**src/rtl/iris_frame_sequencer.sv**
```systemverilog
// Iris frame sequencer: quantizes a raw feature stream into 4-bit features,
// packs four of them into the classifier input vector, waits for the
// combinational classifier to settle, then returns the class with a frame tag.
module iris_frame_sequencer #(
    parameter int unsigned RAW_W  = 8,
    parameter int unsigned FEAT_W = 4,
    parameter int unsigned N_FEAT = 4,
    parameter int unsigned SETTLE = 2,
    parameter int unsigned TAG_W  = 8
) (
    input  logic             clk,
    input  logic             rst,
    input  logic             s_valid,
    output logic             s_ready,
    input  logic [RAW_W-1:0] s_data,
    input  logic             s_last,
    output logic [15:0]      feat_vec,
    input  logic [1:0]       cls_in,
    output logic             m_valid,
    input  logic             m_ready,
    output logic [1:0]       m_class,
    output logic [TAG_W-1:0] m_tag,
    output logic             err_frame
);

    localparam int unsigned SHIFT = RAW_W - FEAT_W;
    localparam int unsigned CNT_W = $clog2(N_FEAT);
    localparam logic [CNT_W-1:0] LAST_BEAT = CNT_W'(N_FEAT - 1);
    localparam logic [RAW_W:0] ROUND = (RAW_W + 1)'(1) << (SHIFT - 1);
    localparam logic [3:0] SETTLE_LOAD = 4'(SETTLE);

    typedef enum logic [1:0] {
        StCollect,
        StDrop,
        StSettle,
        StOutput
    } state_e;

    state_e             state_q, state_d;
    logic [CNT_W-1:0]   beat_q, beat_d;
    logic [15:0]        staging_q, staging_d;
    logic [15:0]        feat_q, feat_d;
    logic [3:0]         settle_q, settle_d;
    logic               m_valid_q, m_valid_d;
    logic [1:0]         m_class_q, m_class_d;
    logic [TAG_W-1:0]   m_tag_q, m_tag_d;
    logic [TAG_W-1:0]   tag_q, tag_d;
    logic               err_q, err_d;

    logic [RAW_W:0]     q_sum;
    logic [FEAT_W:0]    q_shift;
    logic [FEAT_W-1:0]  q_feat;
    logic               accept;

    // Round-half-up to FEAT_W bits, saturating at the all-ones code.
    always_comb begin
        q_sum   = {1'b0, s_data} + ROUND;
        q_shift = (FEAT_W + 1)'(q_sum >> SHIFT);
        q_feat  = q_shift[FEAT_W] ? {FEAT_W{1'b1}} : q_shift[FEAT_W-1:0];
    end

    // Input is only open while collecting or draining; held low during reset.
    always_comb begin
        s_ready = !rst && ((state_q == StCollect) || (state_q == StDrop));
        accept  = s_valid && s_ready;
    end

    // Next-state: frame assembly, settle countdown, result handshake.
    always_comb begin
        state_d   = state_q;
        beat_d    = beat_q;
        staging_d = staging_q;
        feat_d    = feat_q;
        settle_d  = settle_q;
        m_valid_d = m_valid_q;
        m_class_d = m_class_q;
        m_tag_d   = m_tag_q;
        tag_d     = tag_q;
        err_d     = 1'b0;
        unique case (state_q)
            StCollect: begin
                if (accept) begin
                    if (beat_q != LAST_BEAT) begin
                        if (s_last) begin
                            // Short frame: drop what was gathered so far.
                            err_d  = 1'b1;
                            beat_d = '0;
                        end else begin
                            staging_d[int'(beat_q)*FEAT_W +: FEAT_W] = q_feat;
                            beat_d = beat_q + 1'b1;
                        end
                    end else begin
                        beat_d = '0;
                        if (s_last) begin
                            // Commit the whole frame at once so the classifier
                            // never sees a partially updated vector.
                            feat_d = staging_q;
                            feat_d[(N_FEAT-1)*FEAT_W +: FEAT_W] = q_feat;
                            settle_d = SETTLE_LOAD;
                            state_d  = StSettle;
                        end else begin
                            err_d   = 1'b1;
                            state_d = StDrop;
                        end
                    end
                end
            end
            StDrop: begin
                if (accept && s_last) begin
                    state_d = StCollect;
                end
            end
            StSettle: begin
                if (settle_q <= 4'd1) begin
                    settle_d  = '0;
                    m_class_d = cls_in;
                    m_tag_d   = tag_q;
                    m_valid_d = 1'b1;
                    state_d   = StOutput;
                end else begin
                    settle_d = settle_q - 4'd1;
                end
            end
            StOutput: begin
                if (m_ready) begin
                    m_valid_d = 1'b0;
                    tag_d     = tag_q + 1'b1;
                    state_d   = StCollect;
                end
            end
            default: state_d = StCollect;
        endcase
    end

    // State and output registers, cleared asynchronously.
    always_ff @(posedge clk or posedge rst) begin
        if (rst) begin
            state_q   <= StCollect;
            beat_q    <= '0;
            staging_q <= '0;
            feat_q    <= '0;
            settle_q  <= '0;
            m_valid_q <= 1'b0;
            m_class_q <= '0;
            m_tag_q   <= '0;
            tag_q     <= '0;
            err_q     <= 1'b0;
        end else begin
            state_q   <= state_d;
            beat_q    <= beat_d;
            staging_q <= staging_d;
            feat_q    <= feat_d;
            settle_q  <= settle_d;
            m_valid_q <= m_valid_d;
            m_class_q <= m_class_d;
            m_tag_q   <= m_tag_d;
            tag_q     <= tag_d;
            err_q     <= err_d;
        end
    end

    assign feat_vec  = feat_q;
    assign m_valid   = m_valid_q;
    assign m_class   = m_class_q;
    assign m_tag     = m_tag_q;
    assign err_frame = err_q;

endmodule

```
**config.mk**
```make
export PLATFORM = asap7
export DESIGN_NAME = iris_frame_sequencer
export DESIGN_NICKNAME = d
export VERILOG_FILES = /design/src/rtl/iris_frame_sequencer.sv
export SDC_FILE = /design/constraint.sdc
export NUM_CORES = 1
export LEC_CHECK = 0
export ABC_AREA = 1
export BUFFER_PORTS_ARGS = -buffer_cell BUFx2_ASAP7_75t_R
export CORE_MARGIN = 1
export CORE_UTILIZATION = 25
export CORNER = TC
export CTS_CLUSTER_SIZE = 14
export DETAILED_ROUTE_END_ITERATION = 10
export MAX_ROUTING_LAYER = M5
export PLACE_DENSITY = 0.52
export SYNTH_ARGS = -nofsm -noshare
export SYNTH_HDL_FRONTEND = slang
export SYNTH_SLANG_ARGS = --single-unit
```
**constraint.sdc**
```tcl
# times in ps, capacitances in fF
create_clock -name clk -period 320 [get_ports clk]
set_input_delay 48 -clock clk [delete_from_list [all_inputs] [get_ports clk]]
set_output_delay 48 -clock clk [all_outputs]
set_load 2 [all_outputs]
```
==> summary.txt, run 1 <==
Global route
  • Global-route wire length before repair: 1.126 mm
  • GRT overflow: 0
  • Largest net degree at the start of global routing: 57
  • Vias in the first global route: 2348
  • Global-route usage over all layers: 0.05043

Placed design
  • Pre-CTS setup slack: 38.13 ps
  • Port Buffers: 40
  • Final Wtd Congestion: 0.5773
  • DP Area: 49.24 um2
  • Cell total after placement: 470
  • Post-DP HPWL: 487.7 um

Logic synthesis
  • Ys flop type: DFFASRHQNx1
  • Syn Area/Cell: 0.1469 um2
  • Synthesis-stage register bit count: 56
  • Ys async rst share: 1.000
  • Synth area leaders: DFFASRHQNx1 51%, NAND2x1 10%, NOR2x1 6.5%, AO21x1 5.7%, INVx1 4.9%
  • Post-synthesis sequential area ratio: 0.5107
  • Synth unique cells: 26
  • Cell Area, Synth: 41.57 um2
  • Synth warn: 1
  • Post-synthesis simple-gate area fraction: 0.2518
  • Post-synth top area share: 0.5107
  • Complex-gate fraction of the synthesized area: 0.1284
  • Post-synthesis xor/xnor area fraction: 0.03472
  • Adder-Cell Fraction of Synth Area: 0
  • Synth area leader: DFFASRHQNx1
  • Post-Syn Instances: 283
  • Main combinational cell family by area after synthesis: simple AND/OR/NAND/NOR gates

CTS
  • Root buf cell: BUFx4
  • Maximum clock insertion buffer count: 2
  • H-tree levels: 2
  • Clock Latency Late Sink: 59 ps
  • Post-cts sizing count: 0
  • Clock slew at reported path FFs: 29 ps
  • Post-CTS setup buffers: 0
  • CTS tree: done
  • Number of CTS-inserted buffers: 5
  • Cts hold-fix bufs: 0
  • CTS Sinks: 56

Critical path
  • Worst-case reg-to-reg path depth: 6
  • Critical path peak fanout: 18
  • Worst Path Arrival: 331 ps
  • CP Class: reg -> reg
  • Reg2reg start: state_q[1]
  • R2R Setup Slk: 33 ps
  • CP Launch Type: register
  • FF-to-FF End: feat_vec[4]
  • WP data required: 364 ps
  • Endpoint type of the worst setup path: register

Worst hold path
  • Hold Crit Class: in -> reg
  • Hold Path End: m_class[1]
  • Hold path cells: 2
  • Worst Min Path Start: cls_in[1]

Drt
  • Detailed Route WL: 670 um
  • DRC viols: 0
  • DR pass1 iterations: 3
  • Vias per inst: 5.209
  • ANT nets after route: 0
  • Post-DR wirelength/cell: 1.402 um
  • 1st-iter DRT viols: 45
  • Via count: 2490

Floorplanning
  • I/O pin total: 44
  • Area of the core: 163.1 um2
  • Starting Density: 0.2549
  • Die area: 221.8 um2
  • Cell row count: 47
  • Die X: 14.89 um
  • Die Span Y: 14.89 um

Timing
  • Setup Skew: 3.536 ps
  • Final setup vio count: 0
  • Final WS setup: 32.75 ps
  • Worst-Margin Slew: 170.0 ps
  • Final hold violation count: 0
  • Final Cycle Share: 0.8976
  • Worst rel slew slack: 0.4687
  • RSZ-0062 raised after global routing: no
  • Min Clock Period, post-route: 287.2 ps
  • Hold slack final: 5.571 ps
  • Setup_tns: 0 ps
  • Fmax: 3481 MHz
  • Max-slew violations: 0

Final layout
  • Area of the multi-input gates: 17.25 um2
  • # fillers: 766
  • Post-route cell area: 50.07 um2
  • Finished Layout Cells: 478
  • Ant. Diodes: 0
  • Fin util: 0.3070
  • Post-layout nets: 398
  • Reg area: 21.23 um2
  • Share of cells above drive strength 1: 0.2474
  • Area delta synth->final: 20.45%

Power and ir drop
  • Pwr Total: 0.7404 mW
  • Leak pwr: 33.35 nW
  • Peak VDD IR: 0.002907 V
  • Power Dens Cells: 14790 nW/um2

Run status
  • Outcome: finished, final reports clean

Job
  • Max-capacitance violation count: 0
[per-layer routing]
metal / track usage / vias up / wire, um / share of wire
M3: 0.07001 / 87 / 301 / 0.45
M7: - / - / 0 / 0
M5: 0.01064 / 0 / 16 / 0.024
M2: 0.09583 / 1380 / 307 / 0.46
M4: 0.01375 / 20 / 44 / 0.066
M1: - / 1003 / - / -
M6: - / 0 / 0 / 0
[critical path: stages, from the launching register on]
cell	delay, ps
DFFASRHQNx1	102
AND3x4	52
NAND2x2	19
NOR2x2	13
BUFx3	35
NAND2x1	19
OA21x2	23
[worst max-delay path by stage]
stage,startpoint,end,slack (ps),cells past startpoint
finish,state_q[1],feat_vec[4],33,6
global route,state_q[1],feat_vec[4],24,6
CTS,state_q[1],feat_vec[7],31,6
detailed placement,state_q[1],feat_vec[4],38,6
global placement,state_q[1],feat_vec[4],37,6
floorplan,rst,feat_vec[1],21,7
[where the power goes]
| group | total [mW] | leakage (nW) | switching, mW | internal (mW) |
|---|---|---|---|---|
| clock | 0.108 | 0.972 | 0.0624 | 0.0451 |
| sequential | 0.325 | 9.81 | 0.0502 | 0.275 |
| combinational | 0.308 | 22.6 | 0.167 | 0.141 |
| total | 0.740 | 33.3 | 0.279 | 0.461 |
[cells by family after synthesis]
group	Yosys count
XOR/XNOR	9
flip-flops	56
other	1
buffers and inverters	57
AND/OR/NAND/NOR	106
AO/OA/AOI/OAI	54
[flip-flops by register name (all words and copies together), names as in the netlist]
register,count
m_valid,1
beat_q,2
state_q,2
feat_vec,16
m_tag,8
settle_q,4
m_class,2
staging_q,12
tag_q,8
err_frame,1
[Yosys cell counts, types with 2 or more instances]
cell and count:
AO21x1 27, NOR3x1 3, OAI21x1 6, XNOR2x2 2, BUFx6f 4, AND3x4 3
NAND3x1 2, NAND2x1 49, DFFASRHQNx1 56, AOI21x1 6, NOR2x1 31, INVx2 3
XOR2x2 7, NAND2x2 3, AND3x1 4, NOR2x2 5, INVx1 47, OA21x2 13
AND2x2 5
[cell type report]
type | instances | share of cell area
timing repair buffer | 44 | 0.06523
sequential | 56 | 0.4240
inverter | 51 | 0.04601
tie | 56 | 0.04892
tap | 94 | 0.05475
clock buffer | 8 | 0.01660
multi-input combinational | 169 | 0.3445
[cells in the final DEF, fill, tap and decap left out]
| cell type | count |
|---|---|
| AND3x4 | 3 |
| NAND2x1 | 49 |
| BUFx2 | 42 |
| INVx1 | 47 |
| NAND2x2 | 3 |
| AO21x2 | 1 |
| OA21x2 | 13 |
| XNOR2x2 | 2 |
| AND3x1 | 4 |
| BUFx4 | 5 |
| AOI21x1 | 6 |
| AND2x2 | 5 |
| NOR2x2 | 5 |
| INVx2 | 3 |
| INVx3 | 1 |
| OAI22x1 | 1 |
| AND4x1 | 1 |
| AO21x1 | 27 |
| NOR3x1 | 3 |
| TIEHIx1 | 56 |
| NOR2x1 | 31 |
| BUFx3 | 4 |
| OAI21x1 | 6 |
| DFFASRHQNx1 | 56 |
| BUFx8 | 1 |
| NAND3x1 | 2 |
| XOR2x2 | 7 |
Note: power is estimated with default switching activity, not from simulation.
==> inputs of run 2 (changes only) <==
--- a/config.mk
+++ b/config.mk
@@ -5,7 +5,6 @@
 export SDC_FILE = /design/constraint.sdc
 export NUM_CORES = 1
 export LEC_CHECK = 0
-export ABC_AREA = 1
 export BUFFER_PORTS_ARGS = -buffer_cell BUFx2_ASAP7_75t_R
 export CORE_MARGIN = 1
 export CORE_UTILIZATION = 25
==> constraint.sdc (replaced) <==
# times in ps, capacitances in fF
create_clock -name clk -period 360 [get_ports clk]
set_input_delay 54 -clock clk [delete_from_list [all_inputs] [get_ports clk]]
set_output_delay 54 -clock clk [all_outputs]
set_load 2 [all_outputs]
==> run 2 against run 1 <==
  * Wire length rose by 9.3%
  * First-iteration DRC count grew 31%
  * Critical endpoint is now beat_q[1]
  * Cell count fell by 5.4%
  * Utilization rose by 0.61 points
  * Largest cell class unchanged
  * Setup slack improved by 40 ps
  * Critical path type unchanged
  * Clock skew up 0.87 ps
  * Global-route usage up 0.74 points
  * Via count increased by 3.7%
  * Combinational power down 8.1%
  * Synthesized cell count is 8.8% lower
==> summary.txt, run 2 <==
CTS
  • Clock slew at reported path FFs: 29 ps (about the same)
  • Root buf cell: BUFx4
  • Post-CTS setup buffers: 0 (unchanged)
  • Post-cts sizing count: 0 (unchanged)
  • CTS Sinks: 56 (unchanged)
  • CTS tree: done
  • Number of CTS-inserted buffers: 5 (unchanged)
  • H-tree levels: 2 (unchanged)
  • Clock Latency Late Sink: 61 ps (+2 ps)
  • Maximum clock insertion buffer count: 2 (unchanged)
  • Cts hold-fix bufs: 0 (unchanged)

Timing
  • Worst-Margin Slew: 153.6 ps (-16.40 ps)
  • Final setup vio count: 0 (unchanged)
  • RSZ-0062 raised after global routing: no
  • Final Cycle Share: 0.7981 (-0.09951)
  • Setup_tns: 0 ps (unchanged)
  • Fmax: 3480 MHz (about the same)
  • Final WS setup: 72.67 ps (+39.92 ps)
  • Final hold violation count: 0 (unchanged)
  • Min Clock Period, post-route: 287.3 ps (+0.08210 ps)
  • Worst rel slew slack: 0.5199 (+0.05126)
  • Hold slack final: 11.10 ps (+5.534 ps)
  • Setup Skew: 4.405 ps (+0.8691 ps)
  • Max-slew violations: 0 (unchanged)

Drt
  • Detailed Route WL: 732 um (+9.3%)
  • Vias per inst: 5.710 (+9.6%)
  • 1st-iter DRT viols: 59 (+31%)
  • DR pass1 iterations: 3 (unchanged)
  • DRC viols: 0 (unchanged)
  • Via count: 2581 (+3.7%)
  • ANT nets after route: 0 (unchanged)
  • Post-DR wirelength/cell: 1.619 um (+16%)

Power and ir drop
  • Peak VDD IR: 0.003016 V (+3.8%)
  • Pwr Total: 0.7247 mW (-2.1%)
  • Switching power: 0.2518 mW (-9.9%)
  • Sw frac: 0.3474 (-0.02988)
  • Internal: 0.4729 mW (+2.6%)
  • Share of total power in the clock network: 0.160 (+0.015)
  • Power Dens Cells: 14810 nW/um2 (+0.16%)
  • Seq pwr share: 0.449 (+0.010)
  • Leak pwr: 34.20 nW (+2.5%)
  • Comb pwr share: 0.391 (-0.024)

Final layout
  • Fin util: 0.3131 (+0.006127)
  • Largest register FFs: 16 (unchanged)
  • Area delta synth->final: 22.66%
  • Share of cells above drive strength 1: 0.3222 (+0.07483)
  • Ant. Diodes: 0 (unchanged)
  • Commonest non-fill, non-tap cells in the layout: 56 x DFFASRHQNx1, 56 x TIEHIx1, 40 x INVx1, 40 x BUFx2, 33 x OA21x2
  • Post-route cell area: 48.93 um2 (-2.3%)
  • Finished Layout Cells: 452 (-5.4%)
  • Post-layout nets: 374 (-6.0%)

Global route
  • Largest net degree at the start of global routing: 30 (-47%)
  • Global-route usage over all layers: 0.05779 (+0.007360)
  • GRT overflow: 0 (unchanged)
  • Global-route wire length before repair: 1.227 mm (+9.0%)
  • Vias in the first global route: 2548 (+8.5%)

Placed design
  • Final Wtd Congestion: 0.5697 (-1.3%)
  • DP Area: 47.84 um2 (-2.8%)
  • Post-DP HPWL: 537.7 um (+10%)
  • Cell total after placement: 444 (-5.5%)
  • Port Buffers: 40 (unchanged)
  • Pre-CTS setup slack: 75.30 ps (+37.17 ps)

Logic synthesis
  • Synth warn: 1 (unchanged)
  • Ys async rst share: 1.000 (unchanged)
  • Ys flop type: DFFASRHQNx1
  • Cell Area, Synth: 39.89 um2 (-4.0%)
  • Synth area leaders: DFFASRHQNx1 53%, OA21x2 8.4%, AOI21x1 7.6%, INVx1 4.5%, OAI21x1 3.8%
  • Post-Syn Instances: 258 (-8.8%)
  • Cell with the most instances after synthesis: DFFASRHQNx1
  • Post-synth top area share: 0.5322 (+0.02147)
  • Syn Area/Cell: 0.1546 um2 (+5.3%)
  • Synthesis-stage register bit count: 56 (unchanged)
  • Synth area leader: DFFASRHQNx1
  • Post-synthesis sequential area ratio: 0.5322 (+0.02147)
  • Synth top cells by count: 56 x DFFASRHQNx1, 41 x INVx1, 33 x OA21x2, 26 x AOI21x1, 14 x NAND2x1
  • Synth unique cells: 28 (+7.7%)

Floorplanning
  • Area of the core: 156.3 um2 (-4.2%)
  • I/O pin total: 44 (unchanged)
  • Starting Density: 0.2553 (+0.0003984)
  • Cell row count: 46 (-2.1%)
  • Die area: 214.1 um2 (-3.5%)
  • Die X: 14.63 um (-1.8%)
  • Die Span Y: 14.63 um (-1.8%)

Critical path
  • WP data required: 406 ps (+42 ps)
  • Worst Path Arrival: 333 ps (+2 ps)
  • CP Class: reg -> reg
  • Critical path's largest stage delay: 93 ps (-9 ps)
  • Critical path peak fanout: 21 (+3)
  • Slowest stage cell, crit path: DFFASRHQNx1
  • CP Launch Type: register
  • Endpoint type of the worst setup path: register
  • Worst-case reg-to-reg path depth: 5 (-1)
  • Crit-path cells: NAND2x1 -> OR4x1 -> BUFx3 -> NOR2x1 -> AO21x1

Worst hold path
  • Hold Crit Class: in -> async

Run status
  • Outcome: finished, final reports clean

Job
  • Max-capacitance violation count: 0 (unchanged)
run 2: changes by cell type in the layout (fill, tap and decap cells not counted), sizes merged, moves of 5 or more:
cell	before	now
AND2	5	10
INV	51	41
OAI21	6	13
OR4	0	5
NAND2	52	14
NOR2	36	3
OR3	0	7
AOI21	6	26
OA21	13	33
AO21	28	7
OR2	0	7
run 2: power by group through the flow:
stage          logic, mW  clock network (mW)  registers, mW
6_report           0.283               0.116          0.325
2_1_floorplan      0.243                   0          0.322
4_1_cts            0.286               0.118          0.326
3_5_place_dp       0.285                   0          0.333
3_3_place_gp       0.283                   0          0.332
5_1_grt            0.300               0.123          0.332
run 2: per-layer routing:
metal | vias to the layer above | GRT usage | wire length, um
M7 | - | - | 0
M6 | 0 | - | 0
M5 | 0 | 0.01241 | 20
M4 | 23 | 0.01545 | 44
M3 | 91 | 0.08440 | 344
M2 | 1471 | 0.1054 | 322
M1 | 996 | - | -
run 2: cell families after synthesis:
family	Yosys count	share of synthesized area
DFF	56	0.5322
buffers and inverters	50	0.06579
xor gates and xnor gates	7	0.02814
and+or+nand+nor	60	0.1393
AOI/OAI and AO/OA	84	0.2336
other	1	0.001096
run 2: cell type report:
| type | instances | area, um2 |
|---|---|---|
| Multi-Input combinational cell | 151 | 15.99 |
| Inverter | 41 | 1.808 |
| Sequential cell | 56 | 21.23 |
| Clock buffer | 8 | 1.094 |
| Fill cell | 774 | 107.3 |
| Tap cell | 92 | 2.683 |
| Tie cell | 56 | 2.449 |
| Timing Repair Buffer | 48 | 3.674 |
run 2: worst paths after layout:
kind,to,from,slack [ps]
max in group asynchronous,feat_vec[7],rst,256
min,state_q[0],rst,11
min in group clk,beat_q[1],s_last,26
min reg2reg,feat_vec[7],staging_q[7],54
max,beat_q[1],state_q[1],73
max reg2reg,beat_q[1],state_q[1],73
run 2: worst max-delay path: cells and delay by family (launching register included):
kind	cells	cell delay, ps
buf+inv	1	39
compound gates	1	24
simple gates	3	115
flops	1	93
==> inputs of run 3 (changes only) <==
--- a/config.mk
+++ b/config.mk
@@ -5,6 +5,7 @@
 export SDC_FILE = /design/constraint.sdc
 export NUM_CORES = 1
 export LEC_CHECK = 0
+export ABC_AREA = 1
 export BUFFER_PORTS_ARGS = -buffer_cell BUFx2_ASAP7_75t_R
 export CORE_MARGIN = 1
 export CORE_UTILIZATION = 25
==> constraint.sdc (replaced) <==
# times in ps, capacitances in fF
create_clock -name clk -period 290 [get_ports clk]
set_input_delay 43.5 -clock clk [delete_from_list [all_inputs] [get_ports clk]]
set_output_delay 43.5 -clock clk [all_outputs]
set_load 2 [all_outputs]
==> run 3 against run 2 <==
  * Global-route usage fell by 0.85 points
  * Highest routed layer unchanged
  * Count of clock-buffer cells in the layout fell by 2
  * Largest cell class unchanged
  * Clock power rose by 6%
  * Critical path type unchanged
  * Combinational power up 21%
==> summary.txt, run 3 (synthesis results as in run 1) <==
Run status
  • Outcome: finished, final reports clean

Final layout
  • Ant. Diodes: 0 (unchanged)
  • Post-route cell area: 50.45 um2 (+3.1%)
  • Area of the multi-input gates: 17.25 um2 (+7.8%)
  • # fillers: 763 (-1.4%)
  • Share of cells above drive strength 1: 0.2552 (-0.06707)
  • Area delta synth->final: 21.36%
  • Largest register FFs: 16 (unchanged)
  • Reg area: 21.23 um2 (unchanged)
  • Post-layout nets: 402 (+7.5%)
  • Commonest non-fill, non-tap cells in the layout: 56 x DFFASRHQNx1, 56 x TIEHIx1, 49 x NAND2x1

Floorplanning
  • Die Span Y: 14.89 um (+1.8%)
  • Area of the core: 163.1 um2 (+4.4%)
  • I/O pin total: 44 (unchanged)
  • Die area: 221.8 um2 (+3.6%)
  • Die X: 14.89 um (+1.8%)
  • Cell row count: 47 (+2.2%)
  • Starting Density: 0.2549 (-0.0003984)

CTS
  • Number of CTS-inserted buffers: 5 (unchanged)
  • Clock Latency Late Sink: 60 ps (about the same)
  • Clock slew at reported path FFs: 30 ps (about the same)
  • CTS tree: done
  • Maximum clock insertion buffer count: 2 (unchanged)
  • CTS Sinks: 56 (unchanged)
  • Post-CTS setup buffers: 0 (unchanged)
  • H-tree levels: 2 (unchanged)
  • Root buf cell: BUFx4

Critical path
  • Endpoint type of the worst setup path: register
  • CP Class: reg -> reg
  • Critical path's largest stage delay: 76 ps (-18 ps)
  • Worst Path Arrival: 303 ps (-30 ps)
  • Crit-path cells: BUFx3 -> NOR2x1 -> NAND2x1 -> NOR3x1 -> NAND3x1 -> XOR2x2
  • CP Launch Type: register
  • Top delay family on crit path: simple AND/OR/NAND/NOR gates
  • Critical path peak fanout: 6 (-71%)
  • Worst path buffer plus inverter count: 1 (unchanged)
  • Slowest stage cell, crit path: DFFASRHQNx1
  • WP data required: 334 ps (-71 ps)

Drt
  • M2 Wirelength: 304 um (-5.6%)
  • Vias per inst: 5.168 (-9.5%)
  • DRC viols: 0 (unchanged)
  • 1st-iter DRT viols: 63 (+6.8%)
  • DR WL M4: 39 um (-11%)
  • ANT nets after route: 0 (unchanged)
  • Post-DR wirelength/cell: 1.386 um (-14%)
  • Via count: 2491 (-3.5%)
  • DR WL M3: 308 um (-10%)
  • DR pass1 iterations: 3 (unchanged)
  • Detailed Route WL: 668 um (-8.7%)

Timing
  • Setup Skew: 3.604 ps (-0.8014 ps)
  • Final hold violation count: 0 (unchanged)
  • Worst-Margin Slew: 167.0 ps (+13.38 ps)
  • Fmax: 3866 MHz (+11%)
  • Final setup vio count: 0 (unchanged)
  • Setup_tns: 0 ps (unchanged)
  • Max-slew violations: 0 (unchanged)
  • RSZ-0062 raised after global routing: no
  • Min Clock Period, post-route: 258.7 ps (-28.63 ps)
  • Worst rel slew slack: 0.4781 (-0.04182)
  • Final Cycle Share: 0.8921 (+0.09393)

Global route
  • Vias in the first global route: 2333 (-8.4%)
  • Global-route usage over all layers: 0.04933 (-0.008454)
  • Largest net degree at the start of global routing: 57 (+90%)
  • Global-route wire length before repair: 1.101 mm (-10%)
  • GRT overflow: 0 (unchanged)

Power and ir drop
  • Leak pwr: 33.95 nW (-0.71%)
  • Peak VDD IR: 0.003472 V (+15%)
  • Power Dens Cells: 16340 nW/um2 (+10%)

Placed design
  • Final Wtd Congestion: 0.5655 (-0.74%)
  • Post-DP HPWL: 493.1 um (-8.3%)
  • DP Area: 49.43 um2 (+3.3%)
  • Port Buffers: 40 (unchanged)

Worst hold path
  • Hold Crit Class: in -> reg

Job
  • Max-capacitance violation count: 0 (unchanged)
[run 3: changes by cell type in the layout (fill, tap and decap cells not counted), moves of 7 or more]
cell | previous run | this run
NAND2x1 | 14 | 49
NOR2x1 | 3 | 31
AO21x1 | 7 | 27
AOI21x1 | 26 | 6
OA21x2 | 33 | 13
INVx1 | 40 | 47
OAI21x1 | 13 | 6
OR2x2 | 7 | 0
OR3x1 | 7 | 0
[run 3: path summary, 6_finish.rpt]
kind,start,endpoint,slack (ps),cells after the start
max,state_q[1],tag_q[7],31,6
min,cls_in[1],m_class[1],17,3
max reg2reg,state_q[1],tag_q[7],31,6
min reg2reg,settle_q[3],settle_q[3],59,1
max in group asynchronous,rst,m_tag[4],212,3
min in group asynchronous,rst,settle_q[0],39,3
[run 3: layer usage]
layer / vias to the layer above / GRT usage / part of all wire
M3: 85 / 0.07217 / 0.46
M5: 0 / 0.01027 / 0.024
M6: 0 / - / 0
M7: - / - / 0
M4: 20 / 0.01340 / 0.058
M2: 1375 / 0.08951 / 0.46
M1: 1011 / - / -
[run 3: tightest hold or removal path: cells and delay by family]
family	cells	cell delay, ps
AO/OA/AOI/OAI	1	20
buffers and inverters	2	32
[run 3: report_power, final]
| group | leakage [nW] | internal [mW] | switching [mW] |
|---|---|---|---|
| sequential | 9.81 | 0.303 | 0.0552 |
| combinational | 23.1 | 0.158 | 0.185 |
| clock | 1.08 | 0.0491 | 0.0736 |
| total | 34.0 | 0.511 | 0.314 |
[run 3: cell type report]
type,count,share of cell area
Multi-Input combinational cell,169,0.3419
Sequential cell,56,0.4208
Timing Repair Buffer,48,0.07110
Tap cell,94,0.05434
Inverter,51,0.04595
Clock buffer,6,0.01416
Clock inverter,2,0.003179
Tie cell,56,0.04855
[run 3: stage by stage]
stage | worst slack, ps | utilization | instances | hold WS, ps | total power, mW
finish | 31.30 | 0.3093 | 482 | 17.39 | 0.8245
detailed placement | 36.27 | 0.3031 | 472 | 60.96 | 0.7118
floorplan | 28.21 | - | 338 | 51.40 | 0.6498
CTS | 28.98 | 0.3093 | 482 | 15.30 | 0.8339
global placement | 37.05 | 0.3031 | 472 | 60.31 | 0.7089
global route | 20.45 | 0.3093 | 482 | 13.71 | 0.8608
[run 3: what timing repair did]
item	in CTS	in global routing
gates resized for setup	0	0
hold endpoints to repair	2	0
hold buffers	2	0
